Note: the PDK is modified. The flow below ran on ASAP7 with modified .lib files, in which the cells' delays, pin capacitances and power were randomly rescaled. The results are therefore not those of the original ASAP7. The other PDK files (.lef, .gds, wire RC) are unchanged.

===== config.mk =====
export PLATFORM = asap7
export DESIGN_NAME = serial_shift_tx
export DESIGN_NICKNAME = d
export VERILOG_FILES = /design/src/rtl/serial_shift_tx.sv
export SDC_FILE = /design/constraint.sdc
export NUM_CORES = 1
export LEC_CHECK = 0
export BUFFER_PORTS_ARGS = -buffer_cell BUFx2_ASAP7_75t_R
export CAP_MARGIN = 20
export CORE_MARGIN = 3
export CORE_UTILIZATION = 45
export CORNER = WC
export DETAILED_ROUTE_END_ITERATION = 8
export PLACE_DENSITY_LB_ADDON = 0.15
export SYNTH_ARGS = -nofsm -noshare
export SYNTH_HDL_FRONTEND = slang
export SYNTH_SLANG_ARGS = --single-unit
export WC_NLDM_LIB_FILES = /design/modified/asap7sc7p5t_AO_RVT_SS_nldm_211120.lib /design/modified/asap7sc7p5t_INVBUF_RVT_SS_nldm_220122.lib /design/modified/asap7sc7p5t_OA_RVT_SS_nldm_211120.lib /design/modified/asap7sc7p5t_SIMPLE_RVT_SS_nldm_211120.lib /design/modified/asap7sc7p5t_SEQ_RVT_SS_nldm_220123.lib

===== constraint.sdc =====
# times in ps, capacitances in fF
create_clock -name clk -period 473 [get_ports clk]
set_clock_uncertainty 10 [all_clocks]
set_input_delay 0 -clock clk [delete_from_list [all_inputs] [get_ports clk]]
set_output_delay 0 -clock clk [all_outputs]
set_load 1 [all_outputs]

===== src/rtl/serial_shift_tx.sv =====
// serial_shift_tx: parallel-in / serial-out transmitter with a registered
// complementary serial line (s / s_n). A word is taken through a valid/ready
// handshake and shifted out one bit per clock, back-to-back frames allowed.
// Optional feature macro: PARITY_EN appends one even-parity bit per frame.
module serial_shift_tx #(
    parameter int WIDTH      = 8,
    parameter bit MSB_FIRST  = 1'b0,
    parameter bit IDLE_LEVEL = 1'b0
) (
    input  logic             clk,
    input  logic             reset,
    input  logic [WIDTH-1:0] data,
    input  logic             load_valid,
    output logic             load_ready,
    output logic             s,
    output logic             s_n,
    output logic             busy,
    output logic             first,
    output logic             last
);

`ifdef PARITY_EN
    localparam int N = WIDTH + 1;
    typedef enum logic [1:0] {IDLE = 2'd0, SHIFT = 2'd1, PARITY = 2'd2} state_t;
`else
    localparam int N = WIDTH;
    typedef enum logic [1:0] {IDLE = 2'd0, SHIFT = 2'd1} state_t;
`endif

    localparam int CW = $clog2(WIDTH + 1);
    localparam logic [CW-1:0] LAST_CNT  = CW'(N - 1);
    localparam logic [CW-1:0] DATA_LAST = CW'(WIDTH - 1);

    state_t           state, state_nxt;
    logic [WIDTH-1:0] sreg, sreg_nxt;
    logic [CW-1:0]    cnt, cnt_nxt;
    logic             s_q, sn_q;
    logic             bit_nxt;
    logic             accept;
`ifdef PARITY_EN
    logic             par_q;
`endif

    // Bit that leaves the word first, in the configured order.
    function automatic logic head_bit(input logic [WIDTH-1:0] w);
        return MSB_FIRST ? w[WIDTH-1] : w[0];
    endfunction

    // Word with the head bit consumed, zero filled from the far end.
    function automatic logic [WIDTH-1:0] drop_head(input logic [WIDTH-1:0] w);
        if (MSB_FIRST) return {w[WIDTH-2:0], 1'b0};
        else           return {1'b0, w[WIDTH-1:1]};
    endfunction

    assign busy       = (state != IDLE);
    assign first      = busy && (cnt == '0);
    assign last       = busy && (cnt == LAST_CNT);
    assign load_ready = (state == IDLE) || last;
    assign accept     = load_valid && load_ready;
    assign s          = s_q;
    assign s_n        = sn_q;

    // State register; an asserted reset aborts any frame immediately.
    always_ff @(posedge clk or negedge reset) begin
        if (!reset) state <= IDLE;
        else        state <= state_nxt;
    end

    // Next-state: a load is only taken when idle or on the final bit of a frame.
    always_comb begin
        state_nxt = state;
        case (state)
            IDLE:  if (accept) state_nxt = SHIFT;
            SHIFT: begin
                if (cnt == DATA_LAST) begin
`ifdef PARITY_EN
                    state_nxt = PARITY;
`else
                    state_nxt = accept ? SHIFT : IDLE;
`endif
                end
            end
`ifdef PARITY_EN
            PARITY: state_nxt = accept ? SHIFT : IDLE;
`endif
            default: state_nxt = IDLE;
        endcase
    end

    // Next bit, remaining word and bit position for the coming cycle.
    always_comb begin
        bit_nxt  = IDLE_LEVEL;
        sreg_nxt = sreg;
        cnt_nxt  = '0;
        if (accept) begin
            bit_nxt  = head_bit(data);
            sreg_nxt = drop_head(data);
        end else if (state_nxt == SHIFT) begin
            bit_nxt  = head_bit(sreg);
            sreg_nxt = drop_head(sreg);
            cnt_nxt  = cnt + CW'(1);
`ifdef PARITY_EN
        end else if (state_nxt == PARITY) begin
            bit_nxt  = par_q;
            cnt_nxt  = cnt + CW'(1);
`endif
        end
    end

    // Datapath registers: serial line pair, remaining word, bit counter.
    always_ff @(posedge clk or negedge reset) begin
        if (!reset) begin
            sreg <= '0;
            cnt  <= '0;
            s_q  <= IDLE_LEVEL;
            sn_q <= ~IDLE_LEVEL;
        end else begin
            sreg <= sreg_nxt;
            cnt  <= cnt_nxt;
            s_q  <= bit_nxt;
            sn_q <= ~bit_nxt;
        end
    end

`ifdef PARITY_EN
    // Even parity of the accepted word, sent after its last data bit.
    always_ff @(posedge clk or negedge reset) begin
        if (!reset)      par_q <= 1'b0;
        else if (accept) par_q <= ^data;
    end
`endif

endmodule

===== asap7_excerpts/config.mk =====
# Some lines of asap7/config.mk
# A value set with ?= is a default, which the design's own settings replace.
export DONT_USE_CELLS          = *x1p*_ASAP7* *xp*_ASAP7*
export DONT_USE_CELLS          += SDF* ICG*
export IO_PLACER_H             ?= M4
export IO_PLACER_V             ?= M5
export MIN_ROUTING_LAYER       ?= M2
export MIN_CLK_ROUTING_LAYER   ?= M4
export MAX_ROUTING_LAYER       ?= M7

===== asap7_excerpts/tech.lef =====
# Some lines of asap7/lef/asap7_tech_1x_201209.lef
LAYER M1
  TYPE ROUTING ;
  DIRECTION VERTICAL ;
  PITCH 0.036 ;
  WIDTH 0.018 ;
END M1
LAYER M2
  TYPE ROUTING ;
  DIRECTION HORIZONTAL ;
  WIDTH 0.018 ;
  PITCH 0.045 0.036 ;
END M2
LAYER M3
  TYPE ROUTING ;
  DIRECTION VERTICAL ;
  PITCH 0.036 ;
  WIDTH 0.018 ;
END M3
LAYER M4
  TYPE ROUTING ;
  DIRECTION HORIZONTAL ;
  PITCH 0.048 ;
  WIDTH 0.024 ;
END M4
LAYER M5
  TYPE ROUTING ;
  DIRECTION VERTICAL ;
  PITCH 0.048 ;
  WIDTH 0.024 ;
END M5
LAYER M6
  TYPE ROUTING ;
  DIRECTION HORIZONTAL ;
  PITCH 0.064 ;
  WIDTH 0.032 ;
END M6
LAYER M7
  TYPE ROUTING ;
  DIRECTION VERTICAL ;
  PITCH 0.064 ;
  WIDTH 0.032 ;
  TYPE ROUTING ;
  DIRECTION VERTICAL ;
END M7
# Some lines of asap7/lef/asap7sc7p5t_28_R_1x_220121a.lef
SITE asap7sc7p5t
  CLASS CORE ;
  SIZE 0.054 BY 0.270 ;
END asap7sc7p5t

===== asap7_excerpts/setRC.tcl =====
# Some lines of asap7/setRC.tcl
# Resistance in kohm and capacitance in fF, per um of wire. Final timing uses extracted values instead.
set_layer_rc -layer M2 -resistance 4.62311E-02 -capacitance 1.84542E-01
set_layer_rc -layer M3 -resistance 3.63251E-02 -capacitance 1.53955E-01
set_layer_rc -layer M4 -resistance 2.03083E-02 -capacitance 1.89434E-01
set_layer_rc -layer M5 -resistance 1.93005E-02 -capacitance 1.71593E-01
set_layer_rc -layer M6 -resistance 1.18619E-02 -capacitance 1.76146E-01
set_layer_rc -layer M7 -resistance 1.25311E-02 -capacitance 1.47030E-01
set_wire_rc -signal -resistance 3.23151E-02 -capacitance 1.73323E-01
set_wire_rc -clock -resistance 5.13971E-02 -capacitance 1.44549E-01

===== asap7_excerpts/modified/cells.lib =====
/* modified .lib: these are not the original PDK's values */
/* Excerpt of the modified library that the flow read. Cells: for some kinds of gate, the type with
   the most instances after synthesis of the first run. Some cells of the worst setup path after
   layout of the first run are included. Some of that path's arcs have their delay table, with only
   the index points near the path's slews and loads. Further tables are examples, with their first
   few index points only. Units and nominal conditions, the same in each file, are given once. Other
   cells, attributes and tables are omitted. */
/* /design/modified/asap7sc7p5t_AO_RVT_SS_nldm_211120.lib (modified) */
library (asap7sc7p5t_AO_RVT_SS_nldm_211120) {
  delay_model : table_lookup;
  capacitive_load_unit (1,ff);
  leakage_power_unit : "1pW";
  time_unit : "1ps";
  voltage_unit : "1V";
  nom_voltage : 0.63;
  lu_table_template (delay_template_7x7_x1) {
    variable_1 : input_net_transition;
    variable_2 : total_output_net_capacitance;
  }
  power_lut_template (power_template_7x7_x1) {
    variable_1 : input_transition_time;
    variable_2 : total_output_net_capacitance;
  }
  cell (AOI21x1_ASAP7_75t_R) {
    area : 0.11664;
    leakage_power () {
      value : 1410.84;
    }
    pin (Y) {
      direction : output;
      function : "(!A1 * !B) + (!A2 * !B)";
      timing () {
        related_pin : "A1";
        timing_sense : negative_unate;
        timing_type : combinational;
        cell_rise (delay_template_7x7_x1) {
          index_1 ("5, 10");
          index_2 ("0.36, 0.72, 1.44");
          values ( \
            "16.2601, 19.5786, 25.9683", \
            "17.8651, 21.2078, 27.69" \
          );
        }
      }
      internal_power () {
        related_pin : "B";
        when : "(!A1 * !A2)";
        rise_power (power_template_7x7_x1) {
          index_1 ("5, 10");
          index_2 ("0.36, 0.72");
          values ( \
            "0.192626, 0.194985", \
            "0.189306, 0.190557" \
          );
        }
      }
    }
    pin (A1) {
      direction : input;
      capacitance : 1.14269;
    }
    pin (A2) {
      direction : input;
      capacitance : 0.982741;
    }
    pin (B) {
      direction : input;
      capacitance : 1.18365;
    }
  }
}
/* /design/modified/asap7sc7p5t_INVBUF_RVT_SS_nldm_220122.lib (modified) */
library (asap7sc7p5t_INVBUF_RVT_SS_nldm_211120) {
  lu_table_template (delay_template_7x7_x1) {
    variable_1 : input_net_transition;
    variable_2 : total_output_net_capacitance;
  }
  cell (BUFx3_ASAP7_75t_R) {
    area : 0.08748;
    leakage_power () {
      value : 2065.06;
    }
    pin (Y) {
      direction : output;
      function : "A";
      timing () {
        related_pin : "A";
        timing_sense : positive_unate;
        timing_type : combinational;
        cell_rise (delay_template_7x7_x1) {
          index_1 ("10, 20, 40, 80");
          index_2 ("1.44, 2.88");
          values ( \
            "43.7296, 50.7587", \
            "50.7576, 57.7402", \
            "63.2969, 70.3599", \
            "81.4392, 88.7936" \
          );
        }
      }
    }
    pin (A) {
      direction : input;
      capacitance : 0.734634;
    }
  }
  cell (INVx1_ASAP7_75t_R) {
    area : 0.04374;
    leakage_power () {
      value : 495.011;
    }
    pin (Y) {
      direction : output;
      function : "!A";
      timing () {
        related_pin : "A";
        timing_sense : negative_unate;
        timing_type : combinational;
        cell_rise (delay_template_7x7_x1) {
          index_1 ("5, 10");
          index_2 ("0.72, 1.44");
          values ( \
            "12.5194, 18.4254", \
            "14.7489, 20.6956" \
          );
        }
      }
    }
    pin (A) {
      direction : input;
      capacitance : 0.723457;
    }
  }
}
/* /design/modified/asap7sc7p5t_OA_RVT_SS_nldm_211120.lib (modified) */
library (asap7sc7p5t_OA_RVT_SS_nldm_211120) {
  lu_table_template (delay_template_7x7_x1) {
    variable_1 : input_net_transition;
    variable_2 : total_output_net_capacitance;
  }
  power_lut_template (power_template_7x7_x1) {
    variable_1 : input_transition_time;
    variable_2 : total_output_net_capacitance;
  }
  cell (OA211x2_ASAP7_75t_R) {
    area : 0.11664;
    leakage_power () {
      value : 1571.3;
    }
    pin (Y) {
      direction : output;
      function : "(A1 * B * C) + (A2 * B * C)";
      timing () {
        related_pin : "A1";
        timing_sense : positive_unate;
        timing_type : combinational;
        cell_rise (delay_template_7x7_x1) {
          index_1 ("5, 10");
          index_2 ("1.44, 2.88");
          values ( \
            "64.696, 75.8529", \
            "67.0686, 78.1981" \
          );
        }
      }
      internal_power () {
        related_pin : "C";
        when : "(!A1 * A2 * B)";
        rise_power (power_template_7x7_x1) {
          index_1 ("5, 10, 20");
          index_2 ("1.44, 2.88, 5.76");
          values ( \
            "0.151414, 0.155382, 0.161024", \
            "0.150702, 0.154682, 0.160376", \
            "0.149449, 0.153744, 0.159358" \
          );
        }
      }
    }
    pin (A1) {
      direction : input;
      capacitance : 0.461568;
    }
    pin (A2) {
      direction : input;
      capacitance : 0.491031;
    }
    pin (B) {
      direction : input;
      capacitance : 0.372241;
    }
    pin (C) {
      direction : input;
      capacitance : 0.382659;
    }
  }
}
/* /design/modified/asap7sc7p5t_SIMPLE_RVT_SS_nldm_211120.lib (modified) */
library (asap7sc7p5t_SIMPLE_RVT_SS_nldm_211120) {
  lu_table_template (delay_template_7x7_x1) {
    variable_1 : input_net_transition;
    variable_2 : total_output_net_capacitance;
  }
  cell (AND2x2_ASAP7_75t_R) {
    area : 0.08748;
    leakage_power () {
      value : 2077.78;
    }
    pin (Y) {
      direction : output;
      function : "(A * B)";
    }
    pin (A) {
      direction : input;
      capacitance : 0.402746;
    }
    pin (B) {
      direction : input;
      capacitance : 0.441349;
    }
  }
  cell (AND3x1_ASAP7_75t_R) {
    area : 0.08748;
    pin (Y) {
      direction : output;
      function : "(A * B * C)";
      timing () {
        related_pin : "C";
        timing_sense : positive_unate;
        timing_type : combinational;
        cell_rise (delay_template_7x7_x1) {
          index_1 ("20, 40");
          index_2 ("0.72, 1.44");
          values ( \
            "41.5788, 48.0946", \
            "45.7695, 52.3106" \
          );
        }
      }
    }
    pin (A) {
      direction : input;
      capacitance : 0.493801;
    }
    pin (B) {
      direction : input;
      capacitance : 0.46002;
    }
    pin (C) {
      direction : input;
      capacitance : 0.459309;
    }
  }
  cell (NAND2x1_ASAP7_75t_R) {
    area : 0.08748;
    leakage_power () {
      value : 479.353;
    }
    pin (Y) {
      direction : output;
      function : "(!A) + (!B)";
      timing () {
        related_pin : "A";
        timing_sense : negative_unate;
        timing_type : combinational;
        cell_rise (delay_template_7x7_x1) {
          index_1 ("5, 10");
          index_2 ("0.72, 1.44");
          values ( \
            "20.9837, 27.6374", \
            "23.2886, 29.9994" \
          );
        }
      }
    }
    pin (A) {
      direction : input;
      capacitance : 1.10988;
    }
    pin (B) {
      direction : input;
      capacitance : 1.10933;
    }
  }
  cell (NOR3x1_ASAP7_75t_R) {
    area : 0.16038;
    leakage_power () {
      value : 1197.29;
    }
    pin (Y) {
      direction : output;
      function : "(!A * !B * !C)";
      timing () {
        related_pin : "B";
        timing_sense : negative_unate;
        timing_type : combinational;
        cell_rise (delay_template_7x7_x1) {
          index_1 ("40, 80, 160");
          index_2 ("0.72, 1.44");
          values ( \
            "24.7098, 30.2425", \
            "28.8694, 35.7782", \
            "32.6095, 41.7352" \
          );
        }
      }
    }
    pin (A) {
      direction : input;
      capacitance : 1.40978;
    }
    pin (B) {
      direction : input;
      capacitance : 1.36657;
    }
    pin (C) {
      direction : input;
      capacitance : 1.31514;
    }
  }
  cell (OR3x1_ASAP7_75t_R) {
    area : 0.08748;
    leakage_power () {
      value : 600.87;
    }
    pin (Y) {
      direction : output;
      function : "(A) + (B) + (C)";
      timing () {
        related_pin : "A";
        timing_sense : positive_unate;
        timing_type : combinational;
        cell_rise (delay_template_7x7_x1) {
          index_1 ("5, 10, 20");
          index_2 ("0.72, 1.44, 2.88");
          values ( \
            "34.6514, 43.4299, 60.2512", \
            "37.7928, 46.6144, 63.515", \
            "44.0575, 52.8323, 69.5408" \
          );
        }
      }
    }
    pin (A) {
      direction : input;
      capacitance : 0.494261;
    }
    pin (B) {
      direction : input;
      capacitance : 0.459813;
    }
    pin (C) {
      direction : input;
      capacitance : 0.460282;
    }
  }
  cell (TIEHIx1_ASAP7_75t_R) {
    area : 0.04374;
    leakage_power () {
      value : 0.710968;
    }
    pin (H) {
      direction : output;
      function : "1";
    }
  }
  cell (XOR2x2_ASAP7_75t_R) {
    area : 0.16038;
    leakage_power () {
      value : 2304.07;
    }
    pin (Y) {
      direction : output;
      function : "(A * !B) + (!A * B)";
      timing () {
        related_pin : "A";
        timing_sense : positive_unate;
        timing_type : combinational;
        when : "!B";
        cell_rise (delay_template_7x7_x1) {
          index_1 ("5, 10");
          index_2 ("1.44, 2.88");
          values ( \
            "44.0594, 52.2031", \
            "46.0021, 54.1284" \
          );
        }
      }
    }
    pin (A) {
      direction : input;
      capacitance : 0.847255;
    }
    pin (B) {
      direction : input;
      capacitance : 0.901156;
    }
  }
}
/* /design/modified/asap7sc7p5t_SEQ_RVT_SS_nldm_220123.lib (modified) */
library (asap7sc7p5t_SEQ_RVT_SS_nldm_220123) {
  lu_table_template (delay_template_7x7) {
    variable_1 : input_net_transition;
    variable_2 : total_output_net_capacitance;
  }
  power_lut_template (passive_power_template_7x1) {
    variable_1 : input_transition_time;
  }
  cell (DFFASRHQNx1_ASAP7_75t_R) {
    area : 0.37908;
    leakage_power () {
      value : 2923.2;
    }
    pin (QN) {
      direction : output;
      function : "IQN";
      timing () {
        related_pin : "CLK";
        timing_sense : non_unate;
        timing_type : rising_edge;
        cell_fall (delay_template_7x7) {
          index_1 ("80, 160");
          index_2 ("1.44, 2.88, 5.76");
          values ( \
            "136.955, 154.154, 179.022", \
            "155.91, 173.103, 197.974" \
          );
        }
      }
    }
    pin (CLK) {
      direction : input;
      capacitance : 0.551157;
      internal_power () {
        when : "(!D * !RESETN * !SETN * !QN)";
        rise_power (passive_power_template_7x1) {
          index_1 ("5, 10");
          values ( \
            "0.301421, 0.299188" \
          );
        }
      }
    }
    pin (D) {
      direction : input;
      capacitance : 0.67032;
    }
    pin (RESETN) {
      direction : input;
      capacitance : 0.894112;
    }
    pin (SETN) {
      direction : input;
      capacitance : 1.30354;
    }
    ff (IQN,IQNN) {
      clear : "!SETN";
      clocked_on : "CLK";
      next_state : "!D";
      preset : "!RESETN";
    }
  }
}

Results with the modified .lib:
# Yosys cells after proc, flatten, opt, wreduce, memory -nomap -nowiden
# Index checks and enable logic that the tools add are counted.
dict set report classes {
  n_addsub 1
  n_eq_ne 3
  n_mux 10
  n_bitwise 1
  n_reduce_logical 8
}
# cell count
set op_table {}
lappend op_table {{$mux W8} 2}
lappend op_table {{$mux W4} 2}
lappend op_table {{$add A4 B1 Y4 const B} 1}
lappend op_table {{$eq A2 B1 Y1 const B} 2}
lappend op_table {{$eq A4 B3 Y1 const B} 1}
lappend op_table {{$logic_not A4 Y1} 1}
lappend op_table {{$mux W2} 2}
lappend op_table {{$pmux W2 S2} 1}
lappend op_table {{$reduce_bool A2 Y1} 2}
lappend op_table {{$logic_and A1 B1 Y1} 3}
lappend op_table {{$mux W1} 3}
lappend op_table {{$logic_not A2 Y1} 1}
lappend op_table {{$logic_or A1 B1 Y1} 1}
lappend op_table {{$not A1 Y1} 1}
dict set report totals {
  reg_bits 16
  out_inout_bits 6
  elab_cells 28
}

# Logic depth before layout (Yosys ltp)
# Gate-level depths: netlist of the first run.
dict set report logic_depth {
  word_depth 11
  ltp_mapped 4
}

# Worst setup path before layout of the first run
# OpenSTA, ideal clock, no wires.
dict set report synth_path {
  path_kind {flip-flop to flip-flop}
  start {register cnt[0]}
  end {register sn_q (netlist: s_n)}
  setup_time_ps 50.9
  arrival_ps 423.4
  t_required_ps 412.1
  slack_ps -11.3
  stages_incl_launch_ff 4
  n_path_buf 0
  synth_period_minus_slack_ps 484.3
  cell_sequence {DFFASRHQNx1 OR3x2 OA211x2 AOI21x1}
}
dict set report synth_between {
  elab_chain_cells 11
  elab_cells_between_ends 12
  cone_classes {eq/ne (2); mux (6); bitwise (1); reduce/logical (3)}
}
# item line_no
set synth_lines {}
lappend synth_lines {{start: declaration} 36} ;# logic [CW-1:0] cnt, cnt_nxt;
lappend synth_lines {{start signal: assignment} 119} ;# cnt <= cnt_nxt;
lappend synth_lines {{$eq A4 B3 Y1 (*)} {57, 75}}
lappend synth_lines {{$logic_and A1 B1 Y1} 57} ;# assign last = busy && (cnt == LAST_CNT);
lappend synth_lines {{$logic_or A1 B1 Y1} 58} ;# assign load_ready = (state == IDLE) || last;
lappend synth_lines {{$logic_and A1 B1 Y1} 59} ;# assign accept = load_valid && load_ready;
lappend synth_lines {{$mux W1} 79} ;# state_nxt = accept ? SHIFT : IDLE;
lappend synth_lines {{$mux W2} 75} ;# if (cnt == DATA_LAST) begin
lappend synth_lines {{$pmux W2 S2} 72} ;# case (state)
lappend synth_lines {{$eq A2 B1 Y1} 98} ;# end else if (state_nxt == SHIFT) begin
lappend synth_lines {{$mux W1} 98}
lappend synth_lines {{$mux W1 (*)} 95} ;# if (accept) begin
lappend synth_lines {{$not A1 Y1 (*)} 121} ;# sn_q <= ~bit_nxt;
lappend synth_lines {{end signal: assignment} 116} ;# sn_q <= ~IDLE_LEVEL;
lappend synth_lines {{end signal: assignment} 121}
lappend synth_lines {{end: declaration} 37} ;# logic s_q, sn_q;
# Every way passes the cells marked *; elsewhere a longest branch is shown, timed or not.
# A chain may end at the register's enable or synchronous reset.

# Final worst setup path of the first run
dict set report layout_path {
  start {register cnt[0]}
  end {output last}
}
dict set report layout_between {
  elab_chain_cells 2
}
# item line_no
set layout_lines {}
lappend layout_lines {{$eq A4 B3 Y1} 57}
lappend layout_lines {{$logic_and A1 B1 Y1} 57}
lappend layout_lines {{end: declaration} 19} ;# output logic last
# Every way passes these cells.

# Cells and area after synthesis of the first run, for the excerpt's cell types
# lib_cell count total_area_um2
set synth_cell_usage {}
lappend synth_cell_usage {DFFASRHQNx1 14 5.307}
lappend synth_cell_usage {OA211x2 8 0.933}
lappend synth_cell_usage {NAND2x1 8 0.700}
lappend synth_cell_usage {INVx1 8 0.350}
lappend synth_cell_usage {AOI21x1 7 0.816}
lappend synth_cell_usage {AND2x2 3 0.262}
lappend synth_cell_usage {BUFx3 2 0.175}
lappend synth_cell_usage {OR3x1 2 0.175}
lappend synth_cell_usage {NOR3x1 1 0.160}
lappend synth_cell_usage {XOR2x2 1 0.160}
lappend synth_cell_usage {AND3x1 1 0.087}
lappend synth_cell_usage {TIEHIx1 1 0.044}
lappend synth_cell_usage {{types not in the excerpt (5)} 13 1.254}
lappend synth_cell_usage {{all cells} 69 10.425}

# Cell delays on the worst setup path of the routed design of the first run
# Extracted parasitics: loads include the wires, and delays are computed at the effective capacitance, not at the whole load.
dict set report layout_launch {
  path_kind {flip-flop to output port}
  launch_clk_at_ps 135.2
}
# lib_cell arc edges wire_delay_in_ps input_slew_ps fanout load_fF arc_delay_ps out_arrival_ps
set layout_arcs {}
lappend layout_arcs {DFFASRHQNx1 {CLK to QN} {rise to fall} 0.0 87.6 3 2.94 156.4 291.6}
lappend layout_arcs {NOR3x1 {B to Y} {fall to rise} 0.3 73.8 2 1.43 34.8 326.7}
lappend layout_arcs {BUFx3 {A to Y} {rise to rise} 0.1 46.3 2 1.41 66.0 392.8}
lappend layout_arcs {AND3x1 {C to Y} {rise to rise} 0.1 27.1 1 1.05 46.0 438.9}
lappend layout_arcs {BUFx3 {A to Y} {rise to rise} 0.1 28.9 1 1.30 55.6 494.6}
dict set report layout_path_end {
  arrival_ps 494.8
  t_required_ps 463.0
  slack_ps -31.8
}

Results with the modified .lib:
==> results of run 1 <==
==> cell usage after synthesis (all sizes together) <==
library cell | count | area, sq um
AND5 | 1 | 0.117
BUF | 4 | 0.321
NAND2 | 8 | 0.700
OA211 | 8 | 0.933
OR3 | 3 | 0.277
AND3 | 1 | 0.0875
TIEHI | 1 | 0.0437
DFFASRHQN | 14 | 5.31
OA21 | 7 | 0.714
AO21 | 2 | 0.175
NOR3 | 1 | 0.160
INV | 8 | 0.350
AOI21 | 7 | 0.816
AND2 | 3 | 0.262
XOR2 | 1 | 0.160
==> cell usage in the layout, fill, tap and decap left out, drive strengths merged <==
master and n:
AND2 3, AND3 1, AND5 1, AO21 2
AOI21 7, BUF 51, DFFASRHQN 14, INV 8
NAND2 8, NOR3 1, OA21 7, OA211 8
OR3 3, TIEHI 14, XOR2 1
==> state kept, by name, indices dropped and copies added, names as in the netlist <==
| name | cells |
|---|---|
| state | 1 |
| s | 1 |
| s_n | 1 |
| sreg | 7 |
| cnt | 4 |
==> area by class of cell <==
type / instances / area (sq um)
fill: 117 / 4.94
timing repair buffer: 47 / 3.62
tap: 32 / 0.933
tie: 14 / 0.612
inverter: 8 / 0.365
clock buffer: 4 / 0.335
multi-input combinational: 42 / 4.42
sequential: 14 / 5.31
==> critical path: cells and delay by family, from the launching register on <==
kind | cells | cell delay (ps)
flops | 1 | 156
buf+inv | 2 | 122
simple gates | 2 | 81
==> timing repair <==
item	CTS	global route
pin swaps	1	1
hold buffers	19	0
resized for setup	9	1
endpoints found under the setup margin	13	10
setup buffers	5	1
hold endpoints to repair	24	0
==> where the power goes <==
part / internal [W] / total (W) / switching, W / leakage [nW]
logic: 0.0000536 / 0.0000905 / 0.0000369 / 79.7
clock network: 0.00000904 / 0.0000200 / 0.0000110 / 3.44
registers: 0.0000638 / 0.0000724 / 0.00000858 / 24.3
==> final timing paths <==
check,endpoint,startpoint,depth (start not counted)
max,last,cnt[0],4
min,sreg[1],data[2],5
max reg2reg,sreg[2],cnt[1],3
min reg2reg,sreg[4],sreg[5],2
max in group asynchronous,s_n,reset,4
min in group asynchronous,sreg[3],reset,4
==> cells by family after synthesis <==
logic type,share of synthesized area (%)
other cells,0.420
compound gates,25.3
xor+xnor,1.54
buf+inv,6.43
flops,50.9
simple gates,15.4
==> routing by layer <==
metal	track usage [%]	vias up
M1	-	339
M2	4.64	457
M3	5.08	47
M4	1.65	16
M5	0.923	0
M6	0	0
M7	0	-
==> through the flow <==
stage	hold WS, ps	cells	setup WS (ps)	total power (W)	utilization, %
finish	5.83	161	-31.8	0.000183	75.9
global route	3.24	161	-49.5	0.000189	75.9
CTS	0.226	160	-32.6	0.000182	75.5
detailed placement	47.7	132	-0.755	0.000151	64.3
global placement	47.9	132	6.15	0.000150	64.3
floorplan	-61.8	82	-1.24	0.000132	-
==> metrics.txt, run 1 <==
first-pass GRT wire length=369 um; antenna diode count=0; status=finished, violations left; DRT Wirelength=233 um; crit-path max cell delay=156 ps; syn_area_per_cell=0.151 sq um; number of global-route vias before repair=801; 1st-pass router iterations=4; Max Used Layer=M5; Final Setup Violations=9; Area Growth Syn to Fin=49.5%; GRT Total Usage=between 2 and 3%; via count=859; failing checks=setup timing; Die ar.=~120 sq um; largest net degree at the start of global routing=15; pwr dens=between 10000 and 15000 mW/mm^2; dpl cell area=around 13 sq um; initial DRC count=18; IO buf count=16; Max Cap Violations=0; die span in x=10.8 um; crit path capture type=output pin; TritonCTS clock tree=done; TritonCTS buffer count=3; routed vias/inst=between 5 and 6; final worst setup slack=-31.8 ps; CP Class=flip-flop to output pin; Slew HR=between 30% and 40%; register bit count reported by yosys=14; Critical Path, Cell by Cell=NOR3x1, BUFx3, AND3x1, BUFx3; worst slew pin tran=214 ps; YS warnings=1; total grt overflow=0; GP Congestion=0.462; Final Hold Viols=0; Post-Synthesis Cells=69; Reg clk slew, reported paths=91 ps; Starting Density=50.8%; LEAKAGE=107 nW; CTS Buffer Depth=2; wire length on M4=29 um; Root Buffer Master=BUFx2; Min Clock Period, post-route=505 ps; M3 wire len=114 um; wire length on M2=approximately 79 um; Slew Limit Fails=0; maximum VDD drop=4710 uV; post-DP HPWL=172 um; crit path max fanout=3; WP data required=463 ps; WL/cell=between 1 and 1.5 um; RSZ-0062 raised after global routing=true; DRC Markers=0; final setup TNS=-136 ps; num rows=16; Synth cell types=17; Slowest cell on crit path=DFFASRHQNx1; Worst setup SP type=flip-flop; ratio of cells with drive above 1 in the final layout=56.6%; Antenna Nets Post-Route=0; Arrival @ worst endpoint=495 ps; fin area=15.6 sq um; Fmax achieved=1980 MHz; H-tree levels=1; I/O Pins=17; Worst-Skew Late Latency=137 ps; CP dominant cell by count=BUFx3; height of the die=10.8 um; Core Box Area=20.5 sq um; Hold WC Path Type=input port to flip-flop; Final #Nets=between 100 and 150; period utilization=107%; flop-to-flop setup slack=-14 ps; Mapped Area=10.4 sq um; Seq/Total Area, Yosys=50.9%; CTS Sinks=14
Note: power is estimated with default switching activity, not from simulation.
==> run 2: changes to the inputs <==
--- a/config.mk
+++ b/config.mk
@@ -9,2 +9,3 @@
 export CAP_MARGIN = 20
+export CORE_ASPECT_RATIO = 0.8
 export CORE_MARGIN = 3
==> constraint.sdc (replaced) <==
# times in ps, capacitances in fF
create_clock -name clk -period 473 [get_ports clk]
set_clock_uncertainty 10 [all_clocks]
set_input_delay 23.65 -clock clk [delete_from_list [all_inputs] [get_ports clk]]
set_output_delay 23.65 -clock clk [all_outputs]
set_load 1 [all_outputs]
Results with the modified .lib:
==> run 2 against run 1 <==
The run still ends with setup timing unresolved; setup slack lost 27 ps; sequential share of layout area up 0.58 points; flip-flop and latch count is the same; largest cell class unchanged; fmax decreased by 5.0%; global-route usage grew 0.081 points.
==> metrics.txt, run 2 (synthesized netlist as in run 1, its figures left out) <==
post-DP HPWL=171 um (was 172 um); GRT Total Usage=2.60% (was 2.52%); largest net degree at the start of global routing=15 (unchanged); via count=814 (was 859); Post-Place Cells=129 (was 132); Root Buffer Master=BUFx2 (unchanged); P_int=0.000130 W (was 0.000126 W); min-delay src=data[7] (was data[2]); Die ar.=117 sq um (about the same); worst reg-to-reg path cell count=3 (unchanged); WHS Endpoint=sreg[6] (was sreg[1]); crit path max fanout=3 (unchanged); Max Cap Violations=0 (unchanged); Slowest cell on crit path=DFFASRHQNx1 (unchanged); Largest regs=sreg: 7 flops, cnt: 4 flops (unchanged); CP Class=flip-flop to output pin (unchanged); commonest non-fill, non-tap cell in the layout=BUFx2 (unchanged); Core Box Area=21.7 sq um (was 20.5 sq um); clock network power share=10.5% (was 11.0%); Slew Limit Fails=0 (unchanged); Worst-Skew Late Latency=139 ps (was 137 ps); Hold Path Stages=3 (was 5); num rows=15 (was 16); failing checks=setup timing (unchanged); final worst setup slack=-58.5 ps (was -31.8 ps); Biggest register=sreg (unchanged); 1st-pass router iterations=2 (was 4); ratio of cells with drive above 1 in the final layout=55.3% (was 56.6%); Final Hold Viols=0 (unchanged); Min Hold Slack=9.37 ps (was 5.83 ps); DRT Wirelength=237 um (was 233 um); crit path capture type=output pin (unchanged); routed vias/inst=5.32 (was 5.34); TritonCTS clock tree=done (unchanged); delay-heaviest family, CP=flip-flops (unchanged); Arrival @ worst endpoint=498 ps (was 495 ps); worst slew pin tran=213 ps (was 214 ps); Buf/Inv on CP=2 (unchanged); Area Growth Syn to Fin=47.0% (was 49.5%); status=finished, violations left (unchanged); WP data required=439 ps (was 463 ps); number of global-route vias before repair=772 (was 801); RSZ-0062 raised after global routing=true (unchanged); Worst setup SP type=flip-flop (unchanged); maximum VDD drop=5320 uV (was 4710 uV); GP Congestion=0.461 (was 0.462); FF/Latch Area=5.31 sq um (unchanged); die span in x=11.4 um (was 10.8 um); WL/cell=1.55 um (was 1.45 um); post-route insts no fill=153 (was 161); pwr dens=12400 mW/mm^2 (was 11700 mW/mm^2); Final #Nets=135 (was 141); height of the die=10.3 um (was 10.8 um); total grt overflow=0 (unchanged); fillcell total=121 (was 117); most frequent cells in the layout=BUFx2 (35), DFFASRHQNx1 (14), TIEHIx1 (14), OA211x2 (8) (was BUFx2 (41), DFFASRHQNx1 (14), TIEHIx1 (14)); I/O Pins=17 (unchanged); initial DRC count=22 (was 18); LEAKAGE=108 nW (was 107 nW); first-pass GRT wire length=379 um (was 369 um); period utilization=112% (was 107%); area occupied by multi-input gates=4.48 sq um (was 4.42 sq um); Reg clk slew, reported paths=92 ps (was 91 ps); Final Setup Violations=11 (was 9); DRC Markers=0 (unchanged); TritonCTS buffer count=3 (unchanged); flop-to-flop setup slack=-15 ps (was -14 ps); Comb pwr share=51.5% (was 49.5%); FF-to-FF Start=cnt[1] (unchanged); r2r endpoint=s_n (was sreg[2]); CTS Buffer Depth=2 (unchanged); sw frac=31.1% (was 30.9%); Fmax achieved=1880 MHz (was 1980 MHz); Psw=0.0000590 W (was 0.0000564 W); Largest register FFs=7 (unchanged); Slew HR=33.4% (was 33.3%); antenna diode count=0 (unchanged); CP dominant cell by count=BUFx3 (unchanged); Antenna Nets Post-Route=0 (unchanged); IO buf count=16 (unchanged); crit-path max cell delay=148 ps (was 156 ps); Reg power frac=38.0% (was 39.6%); H-tree levels=1 (unchanged); CTS Sinks=14 (unchanged); Min Clock Period, post-route=531 ps (was 505 ps); Critical Path, Cell by Cell=BUFx3, AND5x1, BUFx3 (was NOR3x1, BUFx3, AND3x1, BUFx3); Final Total Pwr=0.000190 W (was 0.000183 W); Hold WC Path Type=input port to flip-flop (unchanged); Starting Density=48.2% (was 50.8%)
[run 2: worst register-to-register path, delay by kind of cell, from the launching register on]
family             cells  stage delay [ps]
DFF                    1              156
and+or+nand+nor        1              143
AOI/OAI and AO/OA      2              148
[run 2: repair_timing]
action                                 in CTS  in global routing
setup endpoints to repair                  12                 13
resized for setup                          13                  1
endpoints found under the hold margin      23                  2
pin swaps                                   4                  1
setup buffers                               6                  1
gates cloned                                0                  0
hold buffers                               12                  1
[run 2: worst max-delay path by stage]
| stage | cells past startpoint | endpoint | startpoint |
|---|---|---|---|
| final | 3 | first | cnt[1] |
| after global routing | 3 | first | cnt[1] |
| after CTS | 3 | first | cnt[0] |
| after detailed placement | 4 | state[0] | cnt[2] |
| after global placement | 4 | state[0] | cnt[2] |
| after floorplan | 3 | s_n | cnt[1] |
[run 2: metal layers]
metal | GRT usage [%] | up-vias | routed length (um)
M1 | - | 327 | -
M6 | 0 | 0 | 0
M3 | 4.21 | 39 | 106
M4 | 2.02 | 13 | 33
M7 | 0 | - | 0
M5 | 1.58 | 0 | 16
M2 | 5.17 | 435 | 81
[run 2: area by class of cell]
class | count | area share (%)
clock buffer | 4 | 2.19
tap | 30 | 5.71
tie | 14 | 4.00
inverter | 8 | 2.38
multi-input combinational | 42 | 29.2
timing repair buffer | 41 | 21.9
sequential | 14 | 34.6
[run 2: power by group through the flow]
stage                     Combinational, W  Clock (W)  Sequential, W
after floorplan                  0.0000590          0      0.0000732
after detailed placement         0.0000800          0      0.0000730
after global routing              0.000102  0.0000213      0.0000729
after CTS                        0.0000960  0.0000203      0.0000720
after global placement           0.0000791          0      0.0000730
final                            0.0000976  0.0000199      0.0000721
[run 2: metrics by stage]
step           setup slack, ps  TNS [ps]  util (%)  instance area [sq um]
6_report                 -58.5      -176      70.8                   15.3
2_1_floorplan            -1.24     -1.24         -                   11.0
3_5_place_dp             0.621         0      60.8                   13.2
3_3_place_gp            -0.431    -0.431      60.8                   13.2
5_1_grt                  -78.3      -325      70.8                   15.3
4_1_cts                  -55.9      -140      69.8                   15.1
